<file path="src/rtl/if_stage_pkg.sv">
// Shared constants for the fetch stage: jump encodings common with the
// control decoder, reset defaults and the fetch FSM state type.
package if_stage_pkg;

  localparam logic [1:0] JUMP_NONE = 2'b00;
  localparam logic [1:0] JUMP_J    = 2'b01;
  localparam logic [1:0] JUMP_JR   = 2'b10;
  localparam logic [1:0] JUMP_JAL  = 2'b11;

  localparam logic [31:0] RESET_PC_DEFAULT = 32'h0000_0000;
  localparam logic [31:0] NOP_WORD_DEFAULT = 32'h0000_0000;

  typedef enum logic {
    FILL = 1'b0,
    RUN  = 1'b1
  } fetch_state_t;

endpackage

</file>
<file path="src/rtl/next_pc_sel.sv">
// Combinational next-PC computation: sequential, taken branch, j/jal and jr,
// with jumps taking priority over a taken branch.
module next_pc_sel
  import if_stage_pkg::*;
(
  input  logic [31:0] pc,
  input  logic [31:0] id_pc4,
  input  logic [31:0] id_instr,
  input  logic [31:0] jr_target,
  input  logic [1:0]  jump,
  input  logic        branch_taken,
  input  logic        slot_live,
  output logic [31:0] pc_plus4,
  output logic [31:0] next_pc,
  output logic        redirect
);

  logic [31:0] branch_target;
  logic [31:0] jump_target;
  logic [31:0] jr_aligned;
  logic        unused_bits;

  assign unused_bits = ^{id_instr[31:26], jr_target[1:0]};

  assign pc_plus4      = pc + 32'd4;
  assign branch_target = id_pc4 + {{14{id_instr[15]}}, id_instr[15:0], 2'b00};
  assign jump_target   = {id_pc4[31:28], id_instr[25:0], 2'b00};
  assign jr_aligned    = {jr_target[31:2], 2'b00};

  // A request only counts when IF/ID holds a real instruction; a bubble
  // slot can never redirect, which rules out back-to-back redirects.
  always_comb begin
    next_pc  = pc_plus4;
    redirect = 1'b0;
    if (slot_live) begin
      if (jump == JUMP_J || jump == JUMP_JAL) begin
        next_pc  = jump_target;
        redirect = 1'b1;
      end else if (jump == JUMP_JR) begin
        next_pc  = jr_aligned;
        redirect = 1'b1;
      end else if (branch_taken) begin
        next_pc  = branch_target;
        redirect = 1'b1;
      end
    end
  end

endmodule

</file>
<file path="src/rtl/if_stage.sv">
// Instruction-fetch stage with the IF/ID pipeline register, redirect squash
// and a fetch performance counter.
module if_stage
  import if_stage_pkg::*;
#(
  parameter logic [31:0] RESET_PC = RESET_PC_DEFAULT,
  parameter logic [31:0] NOP_WORD = NOP_WORD_DEFAULT
) (
  input  logic        clk,
  input  logic        rst,
  input  logic        stall,
  input  logic        branch_taken,
  input  logic [1:0]  jump,
  input  logic [31:0] jr_target,
  output logic [31:0] imem_addr,
  input  logic [31:0] imem_rdata,
  output logic [31:0] id_instr,
  output logic [31:0] id_pc4,
  output logic        id_valid,
  output logic        id_bubble,
  output logic [31:0] fetch_count
);

  logic [31:0]  pc;
  logic [31:0]  pc_plus4;
  logic [31:0]  next_pc;
  logic         redirect;
  logic         slot_live;
  logic         load_en;
  fetch_state_t state;
  fetch_state_t state_next;

  assign imem_addr = pc;
  assign slot_live = id_valid & ~id_bubble;
  // The first edge after reset always loads; a stall has nothing to hold yet.
  assign load_en   = (state == FILL) | ~stall;

  next_pc_sel u_next_pc_sel (
    .pc           (pc),
    .id_pc4       (id_pc4),
    .id_instr     (id_instr),
    .jr_target    (jr_target),
    .jump         (jump),
    .branch_taken (branch_taken),
    .slot_live    (slot_live),
    .pc_plus4     (pc_plus4),
    .next_pc      (next_pc),
    .redirect     (redirect)
  );

  always_ff @(posedge clk or posedge rst) begin
    if (rst) begin
      pc          <= RESET_PC;
      id_instr    <= NOP_WORD;
      id_pc4      <= 32'h0000_0000;
      id_valid    <= 1'b0;
      id_bubble   <= 1'b1;
      fetch_count <= 32'h0000_0000;
    end else if (redirect) begin
      // No delay slot: the word fetched this cycle is dropped, and id_pc4
      // keeps the jal link value.
      pc        <= next_pc;
      id_instr  <= NOP_WORD;
      id_valid  <= 1'b0;
      id_bubble <= 1'b1;
    end else if (load_en) begin
      pc          <= next_pc;
      id_instr    <= imem_rdata;
      id_pc4      <= pc_plus4;
      id_valid    <= 1'b1;
      id_bubble   <= 1'b0;
      fetch_count <= fetch_count + 32'd1;
    end
  end

  always_ff @(posedge clk or posedge rst) begin
    if (rst) state <= FILL;
    else     state <= state_next;
  end

  always_comb begin
    state_next = state;
    unique case (state)
      FILL:    state_next = RUN;
      RUN:     state_next = RUN;
      default: state_next = FILL;
    endcase
  end

endmodule

</file>
<file path="config.mk">
export PLATFORM = asap7
export DESIGN_NAME = if_stage
export DESIGN_NICKNAME = d
export VERILOG_FILES = /design/src/rtl/if_stage_pkg.sv /design/src/rtl/next_pc_sel.sv /design/src/rtl/if_stage.sv
export SDC_FILE = /design/constraint.sdc
export NUM_CORES = 1
export LEC_CHECK = 0
export ABC_AREA = 1
export BUFFER_PORTS_ARGS = -buffer_cell BUFx2_ASAP7_75t_R
export CORE_MARGIN = 1.2
export CORE_UTILIZATION = 35
export CORNER = WC
export CTS_CLUSTER_DIAMETER = 50
export DETAILED_ROUTE_END_ITERATION = 6
export GPL_ROUTABILITY_DRIVEN = 0
export HOLD_SLACK_MARGIN = 5.0
export REMOVE_ABC_BUFFERS = 1
export SLEW_MARGIN = 0
export SYNTH_ARGS = -nofsm -noshare
export SYNTH_HDL_FRONTEND = slang
export SYNTH_SLANG_ARGS = --single-unit
</file>
<file path="constraint.sdc">
# times in ps, capacitances in fF
create_clock -name clk -period 1005 [get_ports clk]
set_input_delay 50.25 -clock clk [delete_from_list [all_inputs] [get_ports clk]]
set_output_delay 50.25 -clock clk [all_outputs]
set_load 0.5 [all_outputs]
</file>
* After elaboration in Yosys (flattened, before gate mapping)
Cells that the tools add are included.
** Cells by class
- Add/subtract/negate cells :: 3
- Equality and inequality tests :: 3
- Mux-type cells :: 16
- Bitwise operators :: 6
- Reductions and logical operators :: 3
** Operators by type and width (number)
- $mux 32 :: 8
- $add 32x1->32 const B :: 1
- $add 32x3->32 const B :: 1
- $add 32x32->32 :: 1
- $mux 1 :: 8
- $eq 2x2->1 const B :: 2
- $not 1->1 :: 4
- $eq 2x1->1 const B :: 1
- $reduce_and 2->1 :: 1
- $reduce_bool 2->1 :: 1
- $and 1x1->1 :: 1
- $logic_or 1x1->1 :: 1
- $or 1x1->1 :: 1
** Storage, ports and cells
- Bits in registers :: 131
- Bits of input ports :: 70
- Output and inout bits :: 130
- Word-level logic and storage cells :: 38

* Logic depth before layout (Yosys ltp)
Gate-level depths: netlist (run 1).
- Word-level depth :: 7
- Gate-level depth with buffers :: 14
- Gate-level depth less buffers :: 12

* Hierarchy
A second synthesis (run 1) with hierarchy kept.
** Unflattened totals
- Cell total of the unflattened synthesis :: 1341
- Area total of the unflattened synthesis :: 164.798 um^2
** Modules (own cells, without submodules)
- if_stage :: instances 1, cells an instance 611, area an instance 89.113 um^2, sequential area each 49.659 um^2
- next_pc_sel :: instances 1, cells an instance 730, area an instance 75.685 um^2, sequential area each 0.000 um^2

* Worst setup path after synthesis (run 1)
Ideal clock, no wire load.
- Path type :: register to register
- Start point :: register id_pc4[3]
- End point :: register pc[18], in the netlist imem_addr[18]
- Arrival time :: 474.0 ps
- Required time :: 968.5 ps
- Slack :: 494.5 ps
- Stages on the path, launching flop included :: 13
- Path buffers :: 0
- Period minus slack after synthesis :: 510.5 ps
- Cell sequence :: DFFASRHQNx1 INVx1 FAx1 INVx1 NAND2x1 AOI21x1 AOI21x1 INVx1 AOI21x1 OR2x2 AOI21x1 OAI21x1 AOI21x1
** On the way
- Word-level cells in the longest chain between the ends :: 7
** Ends and longest elaborated chain
- start: declaration :: RTL line if_stage.sv:18 : output logic [31:0] id_pc4,
- start signal: assignment :: RTL line if_stage.sv:69 : id_pc4 <= pc_plus4;
- $add 32x32->32 * :: RTL line next_pc_sel.sv:26 : assign branch_target = id_pc4 + {{14{id_instr[15]}}, id_instr[15:0], 2'b00};
- $mux 32 * :: RTL line next_pc_sel.sv:42 : end else if (branch_taken) begin
- $mux 32 * :: RTL line next_pc_sel.sv:39 : end else if (jump == JUMP_JR) begin
- $mux 32 * :: RTL line next_pc_sel.sv:36 : if (jump == JUMP_J || jump == JUMP_JAL) begin
- $mux 32 * :: RTL line next_pc_sel.sv:35 : if (slot_live) begin
- $mux 32 :: RTL line if_stage.sv:66 : end else if (load_en) begin
- $mux 32 * :: RTL line if_stage.sv:59 : end else if (redirect) begin
- end signal: assignment :: RTL line if_stage.sv:62 : pc <= next_pc;
- end signal: assignment :: RTL line if_stage.sv:67 : pc <= next_pc;
- end: declaration :: RTL line if_stage.sv:24 : logic [31:0] pc;
Mark *: on every way between the ends. The rest lies on a longest branch, timed or not. The select of a mux whose other input is x is not followed.
A chain may end at the register's enable or synchronous reset.

* Worst setup path in the final report (run 1)
- Start point :: register id_valid
- End point :: register id_pc4[23]
** On the way
- Word-level cells in the longest chain between the ends :: 4
** Ends and longest elaborated chain
- start: declaration :: RTL line if_stage.sv:19 : output logic id_valid,
- start signal: assignment :: RTL line if_stage.sv:56 : id_valid <= 1'b0;
- start signal: assignment :: RTL line if_stage.sv:64 : id_valid <= 1'b0;
- start signal: assignment :: RTL line if_stage.sv:70 : id_valid <= 1'b1;
- $and 1x1->1 :: RTL line if_stage.sv:34 : assign slot_live = id_valid & ~id_bubble;
- $mux 1 :: RTL line next_pc_sel.sv:35
- $not 1->1 (no line)
- $reduce_and 2->1 (no line)
No other way between the ends.

==> metrics.md, run 1 <==
| Metric | Value |
|---|---|
| Status | `finished clean` |
| Root buffer cell | `BUFx4` |
| M3 Wirelength | `about 2100 um` |
| First drt pass iteration count | `4` |
| Vias in the first global route | `between 10000 and 15000` |
| Peak supply drop | `~1600 uV` |
| Remaining routing DRC violations | `0` |
| Placed insts | `1660` |
| TritonCTS clock tree | `built` |
| Overall global routing resource usage | `0.0945` |
| Post-route setup TNS | `0 ps` |
| ANT nets after route | `0` |
| Leakage Power | `1860 nW` |
| Critical-path cell list | `INVx3, NAND2x2, AO21x2, AND2x4, INVx2, BUFx2, NOR2x1, AO21x1` |
| Clock transition at path regs | `approximately 23 ps` |
| Worst hold path type | `input port to flop` |
| Core box area | `436 um^2` |
| FF+latch count, synth | `131` |
| Final hold vios | `0` |
| Critical Path Sink Type | `flop` |
| Slowest cell on crit path | `BUFx2` |
| Unique masters post-synth | `43` |
| Clock tree buffer depth | `2` |
| Detailed Route WL | `around 4300 um` |
| Top cell type's share of synthesized area | `0.320` |
| H-tree depth | `4` |
| Asr flop ratio synth | `1.00` |
| # diodes | `0` |
| Worst hold slack | `around 13 ps` |
| Synth Area per Inst | `between 0.1 and 0.15 um^2` |
| Nets | `1741` |
| Crit path DAT | `~780 ps` |
| Final setup viols | `0` |
| Initial drt markers | `approximately 210` |
| WP data required | `around 1100 ps` |
| Die Ht | `~23 um` |
| Skew-Pair Late Insertion Delay | `roughly 130 ps` |
| Boundary pin count | `200` |
| Min Tclk post-route | `about 660 ps` |
| Max Clk Rate | `1500 MHz` |
| Post-DP HPWL | `around 3300 um` |
| Slew HR | `0.162` |
| Fill count | `between 2000 and 2500` |
| Die width | `roughly 23 um` |
| Skew final | `roughly 8.2 ps` |
| Number of port buffers | `roughly 200` |
| Largest net degree at the start of global routing | `48` |
| Max-slew violation count | `0` |
| Multi-input logic area | `~91 um^2` |
| Layout cell share with drive strength beyond 1 | `0.350` |
| RSZ-0062 raised after global routing | `false` |
| Non-filler cells, final | `between 1500 and 2000` |
| Area grow syn2layout | `23.9%` |
| Crit path launch type | `flop` |
| Final worst slack | `340 ps` |
| Power Dens Cells | `around 4900 mW/mm^2` |
| Max cap viols | `0` |
| M4 routed WL | `between 300 and 400 um` |
| Top cells by area, synth | `DFFASRHQNx1, AOI21x1, XOR2x2` |
| Dominant synthesized flop cell | `DFFASRHQNx1` |
| First-pass GRT wire length | `6480 um` |
| DP Worst Slack | `about 350 ps` |
| Post-Route Utilization | `0.441` |
| Synth Instances | `roughly 1200` |
| Initial Util | `0.356` |
| Final worst-path cycle share | `0.661` |
| Post-CTS Resized | `0` |
| Post-synth top area cell | `DFFASRHQNx1` |
| Crit Path Category | `flop to flop` |
| Critical path's largest stage delay | `roughly 120 ps` |
| DR vias/cell | `~6.8` |
| CTS buffer count | `17` |
| Reg area | `just under 50 um^2` |
| Clock net sink count | `131` |
| Wl on M2 | `between 1500 and 2000 um` |
| Site Rows | `between 70 and 80` |
| Via count | `12527` |
| Mapped Area | `155 um^2` |
| Commonest non-fill, non-tap cell in the layout | `BUFx2` |
| Worst slew pin tran | `between 200 and 300 ps` |
| Crit Path Max Fanout | `37` |
| Post-synthesis sequential area ratio | `0.320` |
| Most frequent cells in the layout | `BUFx2, INVx1, TIEHIx1` |
| Grt ovf | `0` |
| Die ar. | `roughly 550 um^2` |
| WL per Instance | `between 2 and 2.5 um` |
| Synth warn | `1` |
## power by group
| part | internal (mW) | switching, mW | leakage, nW |
|---|---|---|---|
| clock | 0.0730 | 0.0531 | 101 |
| combinational | 0.261 | 0.334 | 1460 |
| sequential | 0.172 | 0.0542 | 298 |
## state kept, by name (all words and copies together) (netlist names)
name	cells
id_pc4	32
id_bubble	1
id_valid	1
state	1
fetch_count	32
id_instr	32
imem_addr	32
## cell usage after synthesis (3+ instances only)
cell type / instances
AND2x2: 28
AND3x1: 46
AO21x1: 80
AO221x1: 3
AO22x1: 35
AOI21x1: 120
AOI22x1: 13
BUFx2: 40
BUFx3: 8
DFFASRHQNx1: 131
INVx1: 209
INVx2: 8
MAJx2: 3
NAND2x1: 81
NAND2x2: 15
NAND3x1: 13
NOR2x1: 119
NOR2x2: 11
NOR3x1: 4
OA21x2: 37
OAI21x1: 87
OAI22x1: 3
OR2x2: 4
OR3x1: 5
OR4x1: 4
XNOR2x2: 18
XOR2x2: 67
## cell families (layout without fill, tap and decap cells)
kind of cell | Yosys count | count (layout) | share of synthesized area
DFF | 131 | 131 | 0.320
and+or+nand+nor | 337 | 337 | 0.212
adders and majority gates | 4 | 4 | 0.00386
other | 1 | 132 | 0.000282
xor gates and xnor gates | 89 | 89 | 0.0925
AOI/OAI and AO/OA | 383 | 383 | 0.278
buffers and inverters | 273 | 607 | 0.0931
## critical path: cells and delay by family, from the launching register on
family                 cells  cell delay, ps
and+or+nand+nor            3             168
DFF                        1             104
buffers and inverters      3             247
AOI/OAI and AO/OA          2             115
## per-stage QoR
stage	total power, mW	instance area, um^2
floorplan	0.681	156
global placement	0.804	176
detailed placement	0.808	176
CTS	0.952	192
global route	0.989	192
finish	0.948	192
## area by class of cell
| type | instances | share of cell area |
|---|---|---|
| tie cells | 132 | 0.0301 |
| multi-input cells | 813 | 0.473 |
| clock buffers | 22 | 0.0224 |
| repair buffers | 356 | 0.136 |
| well taps | 154 | 0.0234 |
| inverters | 219 | 0.0510 |
| clock inverters | 10 | 0.00547 |
| flip-flops and latches | 131 | 0.259 |
## what timing repair did
action | in CTS | in global routing
endpoints found under the hold margin | 101 | 5
hold buffers | 141 | 4
setup buffers | 0 | 0
## worst paths after layout
check / startpoint / endpoint / slack, ps / depth (start not counted)
max: id_valid / id_pc4[23] / 340 / 8
max reg2reg: id_valid / id_pc4[23] / 340 / 8
min in group asynchronous: rst / id_instr[24] / 36 / 5
min reg2reg: imem_addr[5] / imem_addr[5] / 91 / 1
max in group asynchronous: rst / id_pc4[14] / 732 / 6
min: jr_target[30] / imem_addr[30] / 13 / 6
## metal layers
metal,GRT usage,vias up,share of wire
M1,-,4689,-
M2,0.212,7027,0.38
M3,0.193,655,0.49
M4,0.0261,156,0.084
M5,0.0292,0,0.039
M6,0,0,0
M7,0,-,0
Note: power is estimated with default switching activity, not from simulation.
==> inputs of run 2 (changes only) <==
==> constraint.sdc (replaced) <==
# times in ps, capacitances in fF
create_clock -name clk -period 600 [get_ports clk]
set_input_delay 30 -clock clk [delete_from_list [all_inputs] [get_ports clk]]
set_output_delay 30 -clock clk [all_outputs]
set_load 0.5 [all_outputs]
==> run 2 against run 1 <==
Final area rose by 3.8%. Die area did not move. Register-to-register slack worse by 320 ps. Combinational power up 73%. Worst setup slack lost 320 ps. First-iteration DRC count down 15%. Utilization up 1.7 points. Sequential share of layout area decreased by 0.95 points. Critical path type unchanged. Largest cell class unchanged.
==> metrics.md, run 2 (same netlist as run 1, synthesis figures left out) <==
| Metric | Value |
|---|---|
| TritonCTS clock tree | `built` |
| Critical path's largest stage delay | `104 ps (-17 ps)` |
| Detailed Route WL | `4490 um (+4.0%)` |
| Clock transition at path regs | `24 ps (about the same)` |
| Crit Path Category | `flop to flop` |
| Layout cell share with drive strength beyond 1 | `0.386 (+0.0360)` |
| WL per Instance | `2.32 um (-1.2%)` |
| Post-DP HPWL | `3490 um (+4.2%)` |
| H-tree depth | `4 (unchanged)` |
| Crit Path Max Fanout | `4 (-89%)` |
| CTS buffer count | `17 (unchanged)` |
| RSZ-0062 raised after global routing | `false` |
| Final hold vios | `0 (unchanged)` |
| Most frequent cells in the layout | `BUFx2, INVx1, TIEHIx1` |
| First drt pass iteration count | `4 (unchanged)` |
| Initial Util | `0.356 (unchanged)` |
| Final setup viols | `0 (unchanged)` |
| Initial drt markers | `182 (-15%)` |
| Area grow syn2layout | `28.6%` |
| DP Worst Slack | `49.2 ps (-298 ps)` |
| Critical Path Sink Type | `flop` |
| Overall global routing resource usage | `0.0997 (+0.00516)` |
| Final worst-path cycle share | `0.959 (+0.298)` |
| Crit path DAT | `674 ps (-107 ps)` |
| Number of port buffers | `197 (unchanged)` |
| Remaining routing DRC violations | `0 (unchanged)` |
| Via count | `12980 (+3.6%)` |
| Die ar. | `549 um^2 (unchanged)` |
| Die Ht | `23.4 um (unchanged)` |
| Worst slew pin tran | `232 ps (-35.9 ps)` |
| Commonest non-fill, non-tap cell in the layout | `BUFx2` |
| Root buffer cell | `BUFx4` |
| Clock tree buffer depth | `2 (unchanged)` |
| Max-slew violation count | `0 (unchanged)` |
| First-pass GRT wire length | `6800 um (+4.8%)` |
| Max Clk Rate | `1740 MHz (+16%)` |
| Min Tclk post-route | `575 ps (-89.4 ps)` |
| Worst hold path type | `input port to flop` |
| WP data required | `699 ps (-423 ps)` |
| Slowest cell on crit path | `DFFASRHQNx1` |
| Status | `finished clean` |
| Slew HR | `0.274 (+0.112)` |
| Delay-heaviest family, CP | `compound AO/OA/AOI/OAI gates` |
| Peak supply drop | `2410 uV (+53%)` |
| Boundary pin count | `200 (unchanged)` |
| Crit path launch type | `flop` |
| ANT nets after route | `0 (unchanged)` |
| DR vias/cell | `6.71 (-1.6%)` |
| Core box area | `436 um^2 (unchanged)` |
| Grt ovf | `0 (unchanged)` |
| Nets | `1838 (+5.6%)` |
| Site Rows | `77 (unchanged)` |
| Max cap viols | `0 (unchanged)` |
| Total power | `1.62 mW (+70%)` |
| Worst hold slack | `15.4 ps (+2.44 ps)` |
| Clock net sink count | `131 (unchanged)` |
| Fill count | `2353 (-0.042%)` |
| Vias in the first global route | `12213 (+4.8%)` |
| Crit path buf inv count | `4 (+1)` |
| Leakage Power | `1970 nW (+6.0%)` |
| Final worst slack | `24.6 ps (-316 ps)` |
| Die width | `23.4 um (unchanged)` |
| Largest net degree at the start of global routing | `49 (+2.1%)` |
| Skew final | `12.9 ps (+4.72 ps)` |
| Critical-path cell list | `NOR2x1, FAx1, INVx1, NAND2x1, AOI21x1, AOI21x1, INVx2, AO21x1, AND3x1, BUFx2, OAI22x1, BUFx2` |
| # diodes | `0 (unchanged)` |
| Skew-Pair Late Insertion Delay | `137 ps (+6 ps)` |
| Power Dens Cells | `8110 mW/mm^2 (+64%)` |
[run 2: cell types whose count changed in the layout (fill, tap and decap cells not counted), moves of 2 or more]
cell,delta
BUFx6f,+3
BUFx5,+2
BUFx3,+2
INVx5,+2
BUFx2,+89
[run 2: cell type report]
cell class                      count  area (um^2)  share of cell area
Multi-Input combinational cell    813         90.8               0.456
Sequential cell                   131         49.7               0.249
Timing Repair Buffer              453         33.5               0.168
Inverter                          219         9.81              0.0492
Tie cell                          132         5.77              0.0290
Tap cell                          154         4.49              0.0225
Clock buffer                       22         4.30              0.0216
Clock inverter                     10        0.860             0.00432
[run 2: stage by stage]
stage | utilization | cell area [um^2] | TNS, ps | cells
after global routing | 0.457 | 199 | 0 | 1934
final | 0.457 | 199 | 0 | 1934
after CTS | 0.457 | 199 | 0 | 1929
after global placement | 0.408 | 178 | 0 | 1680
after floorplan | - | 156 | -14796 | 1295
after detailed placement | 0.408 | 178 | 0 | 1680
[run 2: path summary, 6_finish.rpt]
kind	start	end	slack (ps)	depth (start not counted)
max	id_instr[0]	imem_addr[10]	25	12
min	jump[0]	imem_addr[13]	15	6
max reg2reg	id_instr[0]	imem_addr[10]	25	12
min reg2reg	imem_addr[5]	imem_addr[5]	89	1
max in group asynchronous	rst	id_instr[7]	450	8
min in group asynchronous	rst	id_bubble	28	7
[run 2: what timing repair did]
item	CTS	global route
endpoints found under the hold margin	113	4
hold buffers	217	4
setup buffers	0	1
setup endpoints to repair	0	1
[run 2: layer usage]
layer	vias to the layer above	wire length (um)	part of all wire	track usage
M3	706	2240	0.50	0.205
M4	156	417	0.093	0.0375
M1	4883	-	-	-
M6	0	0	0	0
M5	0	182	0.041	0.0308
M2	7235	1650	0.37	0.213
M7	-	0	0	0
[run 2: where the power goes]
part	switching, mW	leakage, nW	internal (mW)
clock	0.0894	102	0.123
combinational	0.574	1570	0.455
sequential	0.0861	298	0.287
[run 2: worst register-to-register path, stage delays in order, from the launching register on]
cell	delay, ps
DFFASRHQNx1	104
NOR2x1	36
FAx1	56
INVx1	43
NAND2x1	39
AOI21x1	35
AOI21x1	46
INVx2	31
AO21x1	41
AND3x1	26
BUFx2	29
OAI22x1	19
BUFx2	34
==> inputs of run 3 (changes only) <==
--- a/config.mk
+++ b/config.mk
@@ -8,12 +8,13 @@
 export ABC_AREA = 1
 export BUFFER_PORTS_ARGS = -buffer_cell BUFx2_ASAP7_75t_R
 export CORE_MARGIN = 1.2
-export CORE_UTILIZATION = 35
+export CORE_UTILIZATION = 53
 export CORNER = WC
 export CTS_CLUSTER_DIAMETER = 50
 export DETAILED_ROUTE_END_ITERATION = 6
 export GPL_ROUTABILITY_DRIVEN = 0
 export HOLD_SLACK_MARGIN = 5.0
+export PLACE_DENSITY = 0.8
 export REMOVE_ABC_BUFFERS = 1
 export SLEW_MARGIN = 0
 export SYNTH_ARGS = -nofsm -noshare
==> run 3 against run 2 <==
Flip-flop and latch count unchanged. Sequential power is essentially flat. Clock skew is 1.5 ps lower. Hold slack got worse by 2.3 ps. Maximum frequency shrank 0.81%. Combinational power barely moved. Highest routed layer unchanged.
==> metrics.md, run 3 (same netlist as run 1, synthesis figures left out) <==
| Metric | Value |
|---|---|
| ANT nets after route | `0 (unchanged)` |
| Final setup viols | `0 (unchanged)` |
| Clock transition at path regs | `23 ps (about the same)` |
| Critical path's largest stage delay | `103 ps (about the same)` |
| Post-CTS Resized | `0` |
| Layout cell share with drive strength beyond 1 | `0.369 (-0.0169)` |
| WHS Path Cells | `5 (-1)` |
| Nets | `1792 (-2.5%)` |
| Skew final | `11.4 ps (-1.51 ps)` |
| Worst slew pin tran | `258 ps (+25.4 ps)` |
| Min Tclk post-route | `580 ps (+4.71 ps)` |
| Reg2Reg Capture Point | `imem_addr[10]` |
| Crit path DAT | `675 ps (about the same)` |
| Vias in the first global route | `12018 (-1.6%)` |
| Hold Crit Endpoint | `imem_addr[8]` |
| RSZ-0062 raised after global routing | `false` |
| Power Dens Cells | `8210 mW/mm^2 (+1.2%)` |
| First-pass GRT wire length | `6220 um (-8.5%)` |
| Status | `finished clean` |
| Peak supply drop | `3860 uV (+60%)` |
| Reg2reg start | `id_instr[0]` |
| Hold buffer count at cts | `170 (-22%)` |
| WL per Instance | `2.20 um (-5.3%)` |
| TritonCTS clock tree | `built` |
| Final hold vios | `0 (unchanged)` |
| Initial Util | `0.544 (+0.188)` |
| Site Rows | `62 (-19%)` |
| WP data required | `695 ps (-4 ps)` |
| Leakage Power | `1910 nW (-2.9%)` |
| Delay-heaviest family, CP | `buffers and inverters` |
| Slowest cell on crit path | `DFFASRHQNx1` |
| Crit path buf inv count | `4 (unchanged)` |
| Area grow syn2layout | `25.7%` |
| Slew HR | `0.194 (-0.0792)` |
| Via count | `13031 (+0.39%)` |
| H-tree depth | `4 (unchanged)` |
| Root buffer cell | `BUFx4` |
| Detailed Route WL | `4090 um (-9.0%)` |
| # diodes | `0 (unchanged)` |
| Skew-Pair Late Insertion Delay | `129 ps (-8 ps)` |
| Post-DP HPWL | `3070 um (-12%)` |
| Initial drt markers | `246 (+35%)` |
| Clock net sink count | `131 (unchanged)` |
| Boundary pin count | `200 (unchanged)` |
| Hold path startpoint | `jump[1]` |
| Worst hold path type | `input port to flop` |
| Crit Path Category | `flop to flop` |
| Commonest non-fill, non-tap cell in the layout | `BUFx2` |
| Crit path launch type | `flop` |
| Die Ht | `19.5 um (-17%)` |
| Core box area | `285 um^2 (-35%)` |
| Overall global routing resource usage | `0.129 (+0.0290)` |
| Number of port buffers | `197 (unchanged)` |
| Crit Path Max Fanout | `4 (unchanged)` |
| Critical Path Sink Type | `flop` |
| R2R setup slack | `20 ps (-5 ps)` |
| Remaining routing DRC violations | `0 (unchanged)` |
| Worst reg-to-reg path cell count | `12 (unchanged)` |
| Most frequent cells in the layout | `BUFx2, INVx1, TIEHIx1` |
| DR vias/cell | `7.01 (+4.5%)` |
| Final worst-path cycle share | `0.967 (+0.00786)` |
| First drt pass iteration count | `4 (unchanged)` |
| # Post-CTS Setup Buffers | `0 (unchanged)` |
| Post-Route Utilization | `0.684 (+0.226)` |
| Grt ovf | `0 (unchanged)` |
| Max Clk Rate | `1720 MHz (-0.81%)` |
| Largest net degree at the start of global routing | `63 (+29%)` |
| Total power | `1.60 mW (-1.1%)` |
| Max cap viols | `0 (unchanged)` |
| Clock tree buffer depth | `2 (unchanged)` |
| CTS buffer count | `17 (unchanged)` |
| Critical-path cell list | `NOR2x1, FAx1, INVx1, NAND2x1, AOI21x1, AOI21x1, INVx1, AO21x1, AND3x1, BUFx2, OAI22x1, BUFx2` |
| Die width | `19.5 um (-17%)` |
| Max-slew violation count | `0 (unchanged)` |
| Post-route setup TNS | `0 ps (unchanged)` |
| Die ar. | `380 um^2 (-31%)` |
## run 3: layout make-up
cell class,count,area (um^2)
tap,124,3.62
multi-input combinational,813,90.8
fill,1448,90.0
inverter,219,9.80
sequential,131,49.7
clock inverter,10,0.875
timing repair buffer,407,29.9
tie,132,5.77
clock buffer,22,4.20
## run 3: how the worst max path moves through the flow
stage | startpoint | to | slack (ps) | depth (start not counted)
after floorplan | rst | id_bubble | -227 | 1
after global placement | id_instr[0] | imem_addr[22] | 61 | 12
after detailed placement | imem_addr[2] | imem_addr[31] | 52 | 11
after CTS | id_instr[0] | imem_addr[10] | 34 | 12
after global routing | id_instr[0] | imem_addr[10] | 9 | 12
final | id_instr[0] | imem_addr[10] | 20 | 12
## run 3: layer usage
metal / part of all wire / vias up / wire, um / GRT usage
M7: 0 / - / 0 / 0
M6: 0 / 0 / 0 / 0
M5: 0.045 / 0 / 184 / 0.0396
M4: 0.13 / 184 / 540 / 0.0353
M3: 0.50 / 1062 / 2060 / 0.271
M2: 0.32 / 6994 / 1300 / 0.281
M1: - / 4791 / - / -
## run 3: power by group
group	leakage, nW	internal [mW]	total, mW	switching, mW
combinational	1520	0.448	1.02	0.569
sequential	298	0.287	0.372	0.0843
clock	99.7	0.119	0.208	0.0887
## run 3: stage by stage
stage	worst slack, ps	std cells	hold WS, ps	instance area (um^2)
6_report	19.9	1858	13.2	195
5_1_grt	8.85	1858	4.46	195
4_1_cts	33.8	1848	5.05	194
3_5_place_dp	51.9	1646	65.7	177
3_3_place_gp	60.7	1646	65.3	177
2_1_floorplan	-227	1295	39.4	156
## run 3: worst min-delay path, cell delays in order
cell and delay (ps):
BUFx2 52, AOI21x1 26, OAI21x1 13, NAND2x1 16, AOI22x1 15
